==> src/rtl/tetris_pkg.sv <==
// Shared constants for the move scheduler: FSM state codes, datapath move codes
// and the level-up row threshold.
package tetris_pkg;

  typedef logic [1:0] state_t;
  typedef logic [1:0] move_t;

  localparam state_t ST_IDLE = 2'd0;
  localparam state_t ST_ARB  = 2'd1;
  localparam state_t ST_WAIT = 2'd2;

  localparam move_t MOVE_ROTATE = 2'b00;
  localparam move_t MOVE_LEFT   = 2'b01;
  localparam move_t MOVE_RIGHT  = 2'b10;
  localparam move_t MOVE_DOWN   = 2'b11;

  localparam logic [3:0] ROWS_PER_LEVEL = 4'd10;
  localparam logic [3:0] LEVEL_MAX      = 4'd15;

endpackage

==> src/rtl/gravity_timer.sv <==
// Gravity step timer: free-running up-counter that pulses tick once per period.
// With GRAVITY_LEVEL_EN defined the period shrinks by 1/16 per level, floored at GRAV_MIN.
module gravity_timer #(
  parameter logic [23:0] GRAV_PERIOD = 24'd6000000,
  parameter logic [23:0] GRAV_MIN    = 24'd500000
) (
  input  logic        clka,
  input  logic        rst_n,
  input  logic        en,
  input  logic [3:0]  level,
  output logic        tick,
  output logic [23:0] period
);

  logic [23:0] cnt;

`ifdef GRAVITY_LEVEL_EN
  logic [23:0] dec;
  logic [23:0] scaled;

  // level <= 15, so dec never exceeds 15/16 of GRAV_PERIOD and cannot underflow
  assign dec    = {20'd0, level} * (GRAV_PERIOD >> 4);
  assign scaled = GRAV_PERIOD - dec;
  assign period = (scaled < GRAV_MIN) ? GRAV_MIN : scaled;
`else
  logic unused_level;

  assign unused_level = ^level;
  assign period       = GRAV_PERIOD;
`endif

  // >= rather than == keeps the wrap safe if the period shrinks below the count
  assign tick = en && (cnt >= (period - 24'd1));

  always_ff @(posedge clka or negedge rst_n) begin
    if (!rst_n) begin
      cnt <= 24'd0;
    end else if (en) begin
      cnt <= tick ? 24'd0 : (cnt + 24'd1);
    end
  end

endmodule

==> src/rtl/move_scheduler.sv <==
// Move scheduler: latches button/gravity requests, grants one at a time by fixed
// priority and handshakes each command with the datapath. Optional macro: GRAVITY_LEVEL_EN.
//
// state   | meaning
// IDLE    | game stopped, nothing pending
// ARB     | pick the highest-priority pending move
// WAIT    | cmd_valid held until cmd_done or timeout
module move_scheduler
  import tetris_pkg::*;
#(
  parameter logic [23:0] GRAV_PERIOD  = 24'd6000000,
  parameter logic [23:0] GRAV_MIN     = 24'd500000,
  parameter logic [7:0]  WAIT_TIMEOUT = 8'd64
) (
  input  logic       clka,
  input  logic       restart,
  input  logic       play_sig,
  input  logic       btn_left_en,
  input  logic       btn_right_en,
  input  logic       btn_rotate_en,
  input  logic       btn_down_en,
  input  logic       row_clear_pulse,
  input  logic       cmd_done,
  output logic       cmd_valid,
  output logic [1:0] cmd_move,
  output logic [3:0] level,
  output logic       timeout_err
);

  logic   rst_meta;
  logic   rst_n;
  state_t state;
  logic   pend_rot, pend_left, pend_right, pend_down, grav_pend;
  logic   any_pend;
  logic   do_grant;
  move_t  grant_code;
  logic   grav_tick;
  logic [23:0] grav_period;
  logic [7:0]  wait_cnt;
  logic [3:0]  row_cnt;

  // asynchronous assert, release aligned to clka
  always_ff @(posedge clka or negedge restart) begin
    if (!restart) begin
      rst_meta <= 1'b0;
      rst_n    <= 1'b0;
    end else begin
      rst_meta <= 1'b1;
      rst_n    <= rst_meta;
    end
  end

  gravity_timer #(
    .GRAV_PERIOD (GRAV_PERIOD),
    .GRAV_MIN    (GRAV_MIN)
  ) u_gravity (
    .clka   (clka),
    .rst_n  (rst_n),
    .en     (play_sig),
    .level  (level),
    .tick   (grav_tick),
    .period (grav_period)
  );

  assign any_pend = pend_rot | pend_left | pend_right | pend_down | grav_pend;
  assign do_grant = play_sig && (state == ST_ARB) && any_pend;

  always_comb begin
    grant_code = MOVE_DOWN;
    if (pend_rot)        grant_code = MOVE_ROTATE;
    else if (pend_left)  grant_code = MOVE_LEFT;
    else if (pend_right) grant_code = MOVE_RIGHT;
  end

  // a new pulse in the grant cycle wins over the clear
  always_ff @(posedge clka or negedge rst_n) begin
    if (!rst_n) begin
      pend_rot   <= 1'b0;
      pend_left  <= 1'b0;
      pend_right <= 1'b0;
      pend_down  <= 1'b0;
      grav_pend  <= 1'b0;
    end else if (!play_sig) begin
      pend_rot   <= 1'b0;
      pend_left  <= 1'b0;
      pend_right <= 1'b0;
      pend_down  <= 1'b0;
      grav_pend  <= 1'b0;
    end else begin
      pend_rot   <= btn_rotate_en | (pend_rot   & ~(do_grant && grant_code == MOVE_ROTATE));
      pend_left  <= btn_left_en   | (pend_left  & ~(do_grant && grant_code == MOVE_LEFT));
      pend_right <= btn_right_en  | (pend_right & ~(do_grant && grant_code == MOVE_RIGHT));
      pend_down  <= btn_down_en   | (pend_down  & ~(do_grant && grant_code == MOVE_DOWN));
      grav_pend  <= grav_tick     | (grav_pend  & ~(do_grant && grant_code == MOVE_DOWN));
    end
  end

  always_ff @(posedge clka or negedge rst_n) begin
    if (!rst_n) begin
      state       <= ST_IDLE;
      cmd_valid   <= 1'b0;
      cmd_move    <= MOVE_ROTATE;
      wait_cnt    <= 8'd0;
      timeout_err <= 1'b0;
    end else if (!play_sig) begin
      state     <= ST_IDLE;
      cmd_valid <= 1'b0;
    end else begin
      case (state)
        ST_IDLE: state <= ST_ARB;
        ST_ARB: begin
          if (do_grant) begin
            cmd_move  <= grant_code;
            cmd_valid <= 1'b1;
            wait_cnt  <= WAIT_TIMEOUT - 8'd1;
            state     <= ST_WAIT;
          end
        end
        ST_WAIT: begin
          if (cmd_done) begin
            cmd_valid <= 1'b0;
            state     <= ST_ARB;
          end else if (wait_cnt == 8'd0) begin
            cmd_valid   <= 1'b0;
            timeout_err <= 1'b1;
            state       <= ST_ARB;
          end else begin
            wait_cnt <= wait_cnt - 8'd1;
          end
        end
        default: begin
          cmd_valid <= 1'b0;
          state     <= ST_IDLE;
        end
      endcase
    end
  end

  always_ff @(posedge clka or negedge rst_n) begin
    if (!rst_n) begin
      row_cnt <= 4'd0;
      level   <= 4'd0;
    end else if (row_clear_pulse) begin
      if (row_cnt == (ROWS_PER_LEVEL - 4'd1)) begin
        row_cnt <= 4'd0;
        if (level != LEVEL_MAX) level <= level + 4'd1;
      end else begin
        row_cnt <= row_cnt + 4'd1;
      end
    end
  end

endmodule

==> config.mk <==
export PLATFORM = asap7
export DESIGN_NAME = move_scheduler
export DESIGN_NICKNAME = d
export VERILOG_FILES = /design/src/rtl/tetris_pkg.sv /design/src/rtl/gravity_timer.sv /design/src/rtl/move_scheduler.sv
export SDC_FILE = /design/constraint.sdc
export NUM_CORES = 1
export LEC_CHECK = 0
export ABC_AREA = 1
export BUFFER_PORTS_ARGS = -buffer_cell BUFx4_ASAP7_75t_R
export CAP_MARGIN = 20
export CELL_PAD_IN_SITES_DETAIL_PLACEMENT = 0
export CELL_PAD_IN_SITES_GLOBAL_PLACEMENT = 1
export CORE_UTILIZATION = 44
export CORNER = TC
export CTS_CLUSTER_SIZE = 14
export DETAILED_ROUTE_END_ITERATION = 12
export PLACE_DENSITY = 0.85
export SLEW_MARGIN = 10
export SYNTH_ARGS = -nofsm -noshare
export SYNTH_HDL_FRONTEND = slang
export SYNTH_HIERARCHICAL = 1
export SYNTH_MINIMUM_KEEP_SIZE = 0
export SYNTH_SLANG_ARGS = --single-unit
==> constraint.sdc <==
# times in ps, capacitances in fF
create_clock -name clka -period 280 [get_ports clka]
set_input_delay 56 -clock clka [delete_from_list [all_inputs] [get_ports clka]]
set_output_delay 56 -clock clka [all_outputs]
set_load 5 [all_outputs]
# Word-level counts from Yosys, hierarchy flattened
# Index checks and enable logic that the tools add are counted.
totals:
  register_bits: 53
  inputBits: 9
  out_inout_bits: 8
  wordCells: 93
op_classes:
  n_addsub: 4
  n_lt_le_gt_ge: 1
  eq_ne: 13
  muxes: 24
  n_bitwise: 19
  reduce_logical: 17
ops:
  columns: ["cell", "count"]
  rows:
  - ["24-bit by 1-bit adder with 24-bit output, second input constant", 1]
  - ["24-bit by 23-bit >= comparator with 1-bit output, second input constant", 1]
  - ["24-bit 2-to-1 mux", 1]
  - ["8-bit 2-to-1 mux", 3]
  - ["8-bit one-hot mux with 2 select lines", 1]
  - ["2-bit 2-to-1 mux", 6]
  - ["1-bit 2-to-1 mux", 10]
  - ["1-bit bitwise OR", 9]
  - ["3-bit AND reduction", 3]
  - ["4-bit by 1-bit adder with 4-bit output, second input constant", 2]
  - ["8-bit logical NOT", 1]
  - ["2-bit != test, second input constant", 4]
  - ["4-bit != test, second input constant", 2]
  - ["8-bit by 1-bit subtractor with 8-bit output, second input constant", 1]
  - ["1-bit logical AND", 7]
  - ["2-bit equality test, second input constant", 3]
  - ["2-bit one-hot mux with 3 select lines", 1]
  - ["1-bit bitwise AND", 5]
  - ["1-bit NOT", 5]
  - ["5-bit AND reduction", 1]
  - ["2-bit by 1-bit equality test with 1-bit output, second input constant", 2]
  - ["4-bit equality test, second input constant", 1]
  - ["2-bit logical NOT", 2]
  - ["4-bit 2-to-1 mux", 1]
  - ["other kinds (5)", 5]

# Longest topological paths before layout
# Gate-level depths: netlist (run 1).
logic_depth:
  ltp_word: 10
  mapped_depth: 10
  mapped_depth_nobuf: 9

# Modules after synthesis
# Netlist (run 1), hierarchy kept.
modules_own_cells:
  columns: ["mod", "instances", "cells_per_inst", "area_each_um2", "seq_area_each_um2"]
  rows:
  - ["gravity_timer", 1, 219, 28.446, 9.098]
  - ["move_scheduler", 1, 155, 23.036, 10.993]

# Worst setup path before layout (run 1)
# No wires, ideal clock.
synth_timing:
  path_kind: "flip-flop to flip-flop"
  from: "reg u_gravity.cnt[0]"
  to: "reg grav_pend"
  setup_ps: 18.8
  arrival_time_ps: 261.0
  required_ps: 261.2
  slack_ps: 0.2
  stages_incl_launch_ff: 8
  n_path_buf: 1
  synth_period_minus_slack_ps: 279.8
  path_cell_list: "DFFASRHQNx1 > NOR2x2 > NAND2x2 > OAI21x1 > NAND3x2 > AOI21x1 > BUFx12f > OA21x2"
synth_via:
  elab_chain_len: 4
synth_rtl:
  columns: ["element", "line", "text"]
  rows:
  - ["start, declared", "gravity_timer.sv:15", "logic [23:0] cnt;"]
  - ["start signal, assigned", "gravity_timer.sv:39", "cnt <= tick ? 24'd0 : (cnt + 24'd1);"]
  - ["24-bit by 23-bit >= comparator with 1-bit output", "gravity_timer.sv:33", "assign tick = en && (cnt >= (period - 24'd1));"]
  - ["1-bit logical AND", "gravity_timer.sv:33", null]
  - ["via grav_tick", "move_scheduler.sv:37", "logic grav_tick;"]
  - ["1-bit bitwise OR", "move_scheduler.sv:94", "grav_pend <= grav_tick | (grav_pend & ~(do_grant && grant_code == MOVE_DOWN));"]
  - ["1-bit 2-to-1 mux", "move_scheduler.sv:83", "end else if (!play_sig) begin"]
  - ["end signal, assigned", "move_scheduler.sv:94", null]
  - ["end, declared", "move_scheduler.sv:33", "logic pend_rot, pend_left, pend_right, pend_down, grav_pend;"]
# The timed path passes the listed nets, and every way through them passes these cells.
# A chain may end at the register's enable or synchronous reset.

# Worst setup path in the final report (run 1)
layout_timing:
  from: "reg u_gravity.cnt[14]"
  to: "reg u_gravity.cnt[12]"
layout_via:
  elab_chain_len: 3
layout_rtl:
  columns: ["element", "line"]
  rows:
  - ["24-bit by 23-bit >= comparator with 1-bit output", "gravity_timer.sv:33"]
  - ["1-bit logical AND", "gravity_timer.sv:33"]
  - ["via grav_tick", "move_scheduler.sv:37"]
  - ["24-bit 2-to-1 mux", "gravity_timer.sv:39"]
# The timed path passes the listed nets, and every way through them passes these cells.

==> results of run 1 <==
[what timing repair did]
item                                    CTS  global route
endpoints found under the setup margin    3            10
hold endpoints to repair                  2             0
setup buffers                             3             7
resized for setup                         0             3
gates cloned                              0             0
hold buffers                              2             0
pin swaps                                 2             3
[sequential cells by signal, indices dropped and copies added (netlist names), 2 cells and up]
register / cells
wait_cnt: 8
level: 4
cmd_move: 2
state: 2
row_cnt: 4
u_gravity/cnt: 24
[metrics by stage]
| stage | setup TNS, ps | worst slack, ps | cells | utilization |
|---|---|---|---|---|
| after global routing | -0.5838 | -0.5838 | 545 | 0.5396 |
| after floorplan | 0 | 0.2295 | 401 | - |
| after detailed placement | 0 | 0.2870 | 526 | 0.5233 |
| after CTS | 0 | 5.269 | 538 | 0.5330 |
| final | 0 | 12.06 | 545 | 0.5396 |
| after global placement | 0 | 3.687 | 526 | 0.5233 |
[how the worst min path moves through the flow]
| stage | slack (ps) | to | start |
|---|---|---|---|
| finish | 11 | pend_left | btn_left_en |
| global route | 4 | rst_n | restart |
| CTS | 9 | rst_n | restart |
| detailed placement | 48 | rst_n | rst_meta |
| global placement | 48 | rst_n | rst_meta |
| floorplan | 35 | rst_meta | restart |
[critical path: stages, from the launching register on]
cell	delay, ps
DFFASRHQNx1	81
BUFx3	30
AND3x1	27
AOI21x1	12
AOI21x1	22
AOI21x1	22
BUFx6f	31
NOR2x1	16
[metal layers]
layer | wire length [um] | up-vias | global-route usage
M1 | - | 1263 | -
M6 | 0 | 0 | 0
M2 | 320 | 1712 | 0.1467
M4 | 39 | 10 | 0.01579
M7 | 0 | - | 0
M3 | 380 | 86 | 0.1247
M5 | 12 | 0 | 0.01529
[power groups by stage]
stage | clock (uW) | combinational (uW) | sequential (uW)
2_1_floorplan | 0 | 245 | 309
3_3_place_gp | 0 | 308 | 306
3_5_place_dp | 0 | 312 | 307
4_1_cts | 99.7 | 314 | 299
5_1_grt | 106 | 334 | 303
6_report | 97.5 | 319 | 298
[final cells by class]
| type | instances | area [um^2] | share of cell area |
|---|---|---|---|
| Multi-Input combinational cell | 232 | 26.11 | 0.4342 |
| Timing Repair Buffer | 64 | 5.978 | 0.09939 |
| Clock inverter | 2 | 0.1895 | 0.003152 |
| Tie cell | 54 | 2.362 | 0.03927 |
| Clock buffer | 5 | 0.3645 | 0.006061 |
| Tap cell | 78 | 2.274 | 0.03782 |
| Sequential cell | 53 | 20.09 | 0.3341 |
| Inverter | 57 | 2.770 | 0.04606 |
==> key figures, run 1 <==
Die
  – Die footprint: 159.5 um^2
  – Die width: between 10 and 15 um
  – Die H: 12.63 um
  – Initial Util: 0.4462
  – Rows: 39
  – Io pins: 17
  – Core Area: 111.5 um^2

Status
  – Status: finished clean

Timing
  – Fmax: about 3700 MHz
  – Fin Clk Skew: 8.784 ps
  – Relative slew slack: 0.5111
  – Hold slack final: approximately 11 ps
  – Final period demand of the worst path: roughly 270 ps
  – RSZ-0062 raised after global routing: yes
  – Final setup viols: 0
  – Slew Limit Fails: 0
  – Final number of hold-violating endpoints: 0
  – Fin crit share: 0.9569
  – Worst-Margin Slew: 156.4 ps

Finish
  – Layout area overhead: 20.93%
  – Most frequent cells in the layout: TIEHIx1, DFFASRHQNx1, INVx1
  – Antenna cells: 0
  – Fill cells: approximately 600
  – Count of nets after finishing: roughly 480
  – Commonest non-fill, non-tap cell in the layout: TIEHIx1
  – Post-Layout Inst Area: 60.14 um^2
  – Share of layout cells above drive strength 1: 0.3212

Critical path
  – Crit path required time: around 320 ps
  – Crit Reg-Reg Endpoint: u_gravity/cnt[12]
  – Crit Path Class: reg -> reg
  – Setup slack, reg-to-reg: between 10 and 15 ps
  – R2R cell count: 7
  – Crit path to: u_gravity/cnt[12]
  – Reg-to-Reg Start: u_gravity/cnt[14]
  – CP Launch Point: u_gravity/cnt[14]
  – Crit path max fanout: 10
  – Data arrival, critical path: slightly above 300 ps
  – Worst setup EP type: flip-flop
  – Worst setup SP type: flip-flop

Detailed routing
  – Total vias in the final route: between 3,000 and 4,000
  – Final wirelength: ~750 um
  – Vias per cell: 5.635
  – DRT iter0 DRCs: 66
  – Routed Antenna Nets: 0
  – Drt wl/cell: between 1 and 1.5 um
  – Drc violations: 0
  – First-pass DRT Iterations: 3

Pwr
  – Switching portion of total power: 0.4037
  – Clock power frac: 0.136
  – Pwr Density: about 12,000 nW/um^2
  – Max VDD drop: about 0.0035 V
  – LEAKAGE: approximately 0.043 uW
  – Comb pwr share: 0.446
  – Total Power: roughly 710 uW
  – Psw: around 290 uW
  – Int Power: 426.1 uW
  – Seq pwr share: 0.417

Global route
  – Largest net degree at the start of global routing: 52
  – First-pass GRT wire length: between 1000 and 1500 um
  – Vias in the first global route: between 3,000 and 4,000
  – Congestion Overflow GR: 0
  – GRT Overall Usage: 0.06192

Placement
  – RePlAce Congestion: roughly 0.55
  – Port-buffer cells: 16
  – Hpwl dp: between 500 and 600 um
  – Placed cell area: just under 60 um^2

Clocking
  – Clock root cell: BUFx2
  – CTS tree: done
  – Worst skew pair latency: 62 ps
  – Num CTS Buffers: 5
  – Sink Count: between 50 and 60
  – Reg clk slew, reported paths: 52 ps
  – Clock buffer depth: 2
  – H-tree depth: 2

Synth
  – Mean Syn Cell Area: 0.1421 um^2
  – Synth Cell Area: 49.73 um^2
  – Synth Instances: 350
  – Synth warn: 33

Min path
  – Hold Path Depth: 3
  – Hold WC Path Type: in -> reg

Flow run
  – Max Cap Viol: 0
Note: power is estimated with default switching activity, not from simulation.
==> run 2: changes to the inputs <==
Settings changed: BUFFER_PORTS_ARGS -buffer_cell BUFx4_ASAP7_75t_R to -buffer_cell BUFx3_ASAP7_75t_R.
==> key figures, run 2 (synthesis results as in run 1) <==
Clocking
  – H-tree depth: 2 (unchanged)
  – Worst skew pair latency: 62 ps (about the same)
  – Clock buffer depth: 2 (unchanged)
  – CTS tree: done
  – Clock root cell: BUFx2
  – Reg clk slew, reported paths: 52 ps (about the same)
  – Sink Count: 53 (unchanged)
  – Num CTS Buffers: 5 (unchanged)

Finish
  – Antenna cells: 0 (unchanged)
  – Max reg flops: 24 (unchanged)
  – Layout area overhead: 17.97%
  – Final Core Density: 0.5264 (-0.01321)
  – Fin cells: 531 (-2.6%)
  – Post-Layout Inst Area: 58.67 um^2 (-2.4%)
  – Most frequent cells in the layout: TIEHIx1, DFFASRHQNx1, INVx1
  – Count of nets after finishing: 462 (-2.9%)
  – Registers with the most flip-flops: u_gravity/cnt (24), wait_cnt (8)
  – Fill cells: 580 (-4.4%)
  – Commonest non-fill, non-tap cell in the layout: TIEHIx1
  – Biggest register: u_gravity/cnt
  – Share of layout cells above drive strength 1: 0.2980 (-0.02319)

Critical path
  – WP buf/inv: 1 (-1)
  – Crit Path Class: reg -> reg
  – Crit path max fanout: 9 (-1)
  – Worst-path cell with the longest stage delay: DFFASRHQNx1
  – Crit-path cells: NAND2x2 > NOR2x1 > NAND2x2 > OAI21x1 > OAI21x1 > BUFx6f > OAI21x1 > NAND2x2
  – Cell family with most CP delay: simple AND/OR/NAND/NOR gates
  – Crit path required time: 329 ps (+7 ps)
  – Worst setup SP type: flip-flop
  – Slowest cell delay on critical path: 84 ps (+2 ps)
  – Data arrival, critical path: 318 ps (+8 ps)
  – Worst setup EP type: flip-flop

Placement
  – Port-buffer cells: 16 (unchanged)
  – Dpl ws: -4.229 ps (-4.516 ps)
  – Placed cell area: 56.98 um^2 (-2.3%)
  – Placed Cells: 512 (-2.7%)
  – RePlAce Congestion: 0.5437 (-0.29%)
  – Hpwl dp: 568.9 um (-3.1%)

Detailed routing
  – Total vias in the final route: 3,070 (-0.033%)
  – Drc violations: 0 (unchanged)
  – Vias per cell: 5.782 (+2.6%)
  – Drt wl/cell: 1.411 um (+2.1%)
  – First-pass DRT Iterations: 3 (unchanged)
  – Final wirelength: 749 um (-0.53%)
  – DRT iter0 DRCs: 58 (-12%)
  – Routed Antenna Nets: 0 (unchanged)

Timing
  – Fin crit share: 0.9589 (+0.002035)
  – Relative slew slack: 0.7224 (+0.2113)
  – Fmax: 3724 MHz (-0.21%)
  – RSZ-0062 raised after global routing: no
  – Worst-Margin Slew: 88.84 ps (-67.60 ps)
  – Final period demand of the worst path: 268.5 ps (+0.5699 ps)
  – Final setup viols: 0 (unchanged)
  – Slew Limit Fails: 0 (unchanged)
  – Fin Clk Skew: 8.019 ps (-0.7649 ps)
  – Setup slack after layout: 11.49 ps (-0.5699 ps)
  – Final number of hold-violating endpoints: 0 (unchanged)

Pwr
  – Pwr Density: 12,000 nW/um^2 (+1.0%)
  – Max VDD drop: 0.004298 V (+23%)
  – LEAKAGE: 0.04035 uW (-6.2%)

Min path
  – Hold WC Path Type: in -> reg

Die
  – Rows: 39 (unchanged)
  – Io pins: 17 (unchanged)
  – Core Area: 111.5 um^2 (unchanged)
  – Die H: 12.63 um (unchanged)
  – Die width: 12.63 um (unchanged)
  – Initial Util: 0.4462 (unchanged)
  – Die footprint: 159.5 um^2 (unchanged)

Global route
  – Vias in the first global route: 3,021 (-0.59%)
  – GRT Overall Usage: 0.06031 (-0.001614)
  – First-pass GRT wire length: 1305 um (-2.5%)
  – Congestion Overflow GR: 0 (unchanged)
  – Largest net degree at the start of global routing: 52 (unchanged)

Status
  – Status: finished clean

Flow run
  – Max Cap Viol: 0 (unchanged)
## run 2: stage by stage
step | hold WS, ps | total power [uW] | TNS (ps)
after floorplan | 34.84 | 553.8 | 0
after global placement | 46.90 | 597.5 | 0
after detailed placement | 47.07 | 603.1 | -7.320
after CTS | 0.09509 | 698.9 | 0
after global routing | 0.7907 | 732.2 | 0
final | 6.331 | 704.2 | 0
## run 2: routing by layer
layer | wire length [um] | track usage | up-vias
M3 | 393 | 0.1286 | 75
M4 | 36 | 0.01529 | 11
M2 | 305 | 0.1337 | 1749
M7 | 0 | 0 | -
M1 | - | - | 1235
M5 | 13 | 0.01529 | 0
M6 | 0 | 0 | 0
## run 2: final timing paths
path	from	endpoint	slack, ps	cells after the start
min in group asynchronous	restart	rst_n	20	4
worst max register to register	wait_cnt[4]	wait_cnt[0]	11	8
worst min register to register	rst_meta	rst_n	46	1
worst min-delay path	btn_down_en	pend_down	6	2
worst max-delay path	wait_cnt[4]	wait_cnt[0]	11	8
max in group asynchronous	rst_n	u_gravity/cnt[17]	170	2
## run 2: layout make-up
class | instances | area, um^2 | area share
multi-input cells | 232 | 26.11 | 0.4451
flip-flops and latches | 53 | 20.09 | 0.3424
repair buffers | 50 | 4.520 | 0.07704
inverters | 57 | 2.756 | 0.04697
tie cells | 54 | 2.362 | 0.04026
well taps | 78 | 2.274 | 0.03877
clock buffers | 5 | 0.3645 | 0.006213
clock inverters | 2 | 0.1895 | 0.003231
## run 2: power by group
part           internal [uW]  leakage [uW]  switching (uW)
Combinational            143        0.0307             162
Clock                   22.7      0.000571            75.1
Sequential               250       0.00907            51.4
Total                    415        0.0403             289
## run 2: what timing repair did
action                     CTS  global route
setup endpoints to repair   10            10
gates resized for setup      0             2
pin swaps                    0             2
hold buffers                 2             4
setup buffers                1             5
hold endpoints to repair     2             5
==> run 3: changes to the inputs <==
Clock period 280 ps to 220 ps, I/O delays scaled along.
==> key figures, run 3 (synthesis results as in run 1) <==
Status
  – Failing checks: negative setup slack
  – Status: finished, violations left

Timing
  – Final setup viols: 37 (+37)
  – Fin crit share: 1.204 (+0.2451)
  – Setup slack after layout: -44.88 ps (-56.37 ps)
  – Worst-Margin Slew: 87.06 ps (-1.780 ps)
  – Fmax: 3775 MHz (+1.4%)
  – Final number of hold-violating endpoints: 0 (unchanged)
  – Fin Clk Skew: 7.210 ps (-0.8092 ps)
  – RSZ-0062 raised after global routing: yes
  – Relative slew slack: 0.7279 (+0.005564)
  – Slew Limit Fails: 0 (unchanged)
  – Final period demand of the worst path: 264.9 ps (-3.626 ps)

Die
  – Die footprint: 159.5 um^2 (unchanged)
  – Initial Util: 0.4462 (unchanged)
  – Io pins: 17 (unchanged)
  – Die width: 12.63 um (unchanged)
  – Core Area: 111.5 um^2 (unchanged)
  – Die H: 12.63 um (unchanged)
  – Rows: 39 (unchanged)

Critical path
  – Crit-path cells: BUFx3 > NOR2x1 > AND3x1 > INVx1 > NOR2x2 > BUFx3 > AOI21x1 > NOR3x1
  – Worst-path cell with the longest stage delay: DFFASRHQNx1
  – Most common cell on crit path: BUFx3
  – Crit path required time: 264 ps (-65 ps)
  – Slowest cell delay on critical path: 85 ps (about the same)
  – Crit Path Class: reg -> reg
  – WP buf/inv: 3 (+2)
  – Data arrival, critical path: 309 ps (-8 ps)
  – Cell family with most CP delay: flip-flops
  – Worst setup SP type: flip-flop
  – Worst setup EP type: flip-flop
  – Crit path max fanout: 6 (-3)

Pwr
  – Max VDD drop: 0.006248 V (+45%)
  – LEAKAGE: 0.05746 uW (+42%)
  – Pwr Density: 15,260 nW/um^2 (+27%)

Placement
  – Port-buffer cells: 16 (unchanged)
  – Dpl ws: -30.78 ps (-26.56 ps)
  – Hpwl dp: 644.7 um (+13%)
  – Placed cell area: 64.06 um^2 (+12%)
  – RePlAce Congestion: 0.5609 (+3.2%)

Detailed routing
  – Total vias in the final route: 3,436 (+12%)
  – Drc violations: 0 (unchanged)
  – DRT iter0 DRCs: 67 (+16%)
  – Final wirelength: 830 um (+11%)
  – Vias per cell: 5.515 (-4.6%)
  – Routed Antenna Nets: 0 (unchanged)
  – Drt wl/cell: 1.332 um (-5.5%)
  – First-pass DRT Iterations: 2 (-1)

Clocking
  – Reg clk slew, reported paths: 54 ps (+2 ps)
  – Worst skew pair latency: 62 ps (about the same)
  – Sink Count: 53 (unchanged)
  – Num CTS Buffers: 5 (unchanged)
  – H-tree depth: 2 (unchanged)
  – Clock buffer depth: 2 (unchanged)
  – CTS tree: done
  – Clock root cell: BUFx2

Global route
  – Grt peak-use layer: M2
  – Grt M2 use: 0.1531 (+0.01939)
  – Grt M4 use: 0.01283 (-0.002467)
  – Vias in the first global route: 3,302 (+9.3%)
  – First-pass GRT wire length: 1435 um (+10%)
  – Grt M3 use: 0.1414 (+0.01281)
  – Congestion Overflow GR: 0 (unchanged)
  – Largest net degree at the start of global routing: 29 (-44%)
  – GRT Overall Usage: 0.06650 (+0.006195)

Finish
  – Registers with the most flip-flops: u_gravity/cnt (24), wait_cnt (8)
  – Antenna cells: 0 (unchanged)
  – Layout area overhead: 39.34%
  – Post-Layout Inst Area: 69.30 um^2 (+18%)
  – Fill cells: 560 (-3.4%)
  – Biggest register: u_gravity/cnt
  – Commonest non-fill, non-tap cell in the layout: BUFx3
  – Count of nets after finishing: 553 (+20%)
  – Max reg flops: 24 (unchanged)
  – Share of layout cells above drive strength 1: 0.4624 (+0.1644)
  – Most frequent cells in the layout: BUFx3, TIEHIx1, DFFASRHQNx1

Flow run
  – Max Cap Viol: 0 (unchanged)

Min path
  – Hold WC Path Type: in -> async
[run 3: changes by cell type in the layout (fill, tap and decap cells not counted), moves of 6 or more]
cell,before,now
NAND2x2,13,22
NOR2x2,15,21
BUFx6f,4,14
NOR2x1,43,37
NAND2x1,39,30
BUFx3,40,119
[run 3: final cells by class]
class / count / area, um^2 / area share
well taps: 78 / 2.274 / 0.03282
inverters: 57 / 2.901 / 0.04187
clock inverters: 3 / 0.5249 / 0.007574
tie cells: 54 / 2.362 / 0.03408
multi-input cells: 232 / 27.75 / 0.4004
repair buffers: 141 / 13.03 / 0.1881
clock buffers: 5 / 0.3645 / 0.005260
flip-flops and latches: 53 / 20.09 / 0.2899
[run 3: path summary, 6_finish.rpt]
check | from | end | slack, ps | depth (start not counted)
max | u_gravity/cnt[14] | u_gravity/cnt[19] | -45 | 8
min | restart | rst_n | 6 | 4
max reg2reg | u_gravity/cnt[14] | u_gravity/cnt[19] | -45 | 8
min reg2reg | rst_n | wait_cnt[4] | 43 | 1
max in group asynchronous | rst_n | cmd_move[0] | 91 | 2
min in group clka | btn_left_en | pend_left | 6 | 4
[run 3: per-layer routing]
metal | up-vias | routed length (um)
M6 | 0 | 0
M4 | 11 | 40
M2 | 1914 | 336
M1 | 1414 | -
M5 | 0 | 13
M3 | 97 | 439
M7 | - | 0
[run 3: repair_timing]
| action | 4_1_cts | 5_1_grt |
|---|---|---|
| gates resized for setup | 28 | 8 |
| hold endpoints to repair | 7 | 0 |
| setup endpoints to repair | 43 | 47 |
| setup buffers | 17 | 8 |
| hold buffers | 8 | 0 |
| pin swaps | 24 | 20 |
[run 3: worst register-to-register path, delay by kind of cell (launching register included)]
family                 cells  stage delay, ps
buffers and inverters      3              72
flip-flops                 1              85
AND/OR/NAND/NOR            4              80
AO/OA/AOI/OAI              1              10
[run 3: power breakdown]
group | switching, uW | leakage [uW] | internal [uW]
sequential | 50.5 | 0.00907 | 318
clock | 103 | 0.000722 | 32.8
combinational | 264 | 0.0477 | 290
total | 417 | 0.0575 | 641
[run 3: stage by stage]
step                      hold slack (ps)  cells    util  power, uW  setup TNS [ps]
after floorplan                     22.84    401       -      710.1           -1229
after detailed placement            35.14    584  0.5748      856.7          -711.7
after CTS                           3.336    617  0.6146       1047          -935.5
final                               5.791    623  0.6218       1058          -956.7
after global placement              35.16    584  0.5748      847.8          -642.5
after global routing               0.2399    623  0.6218       1095           -1378
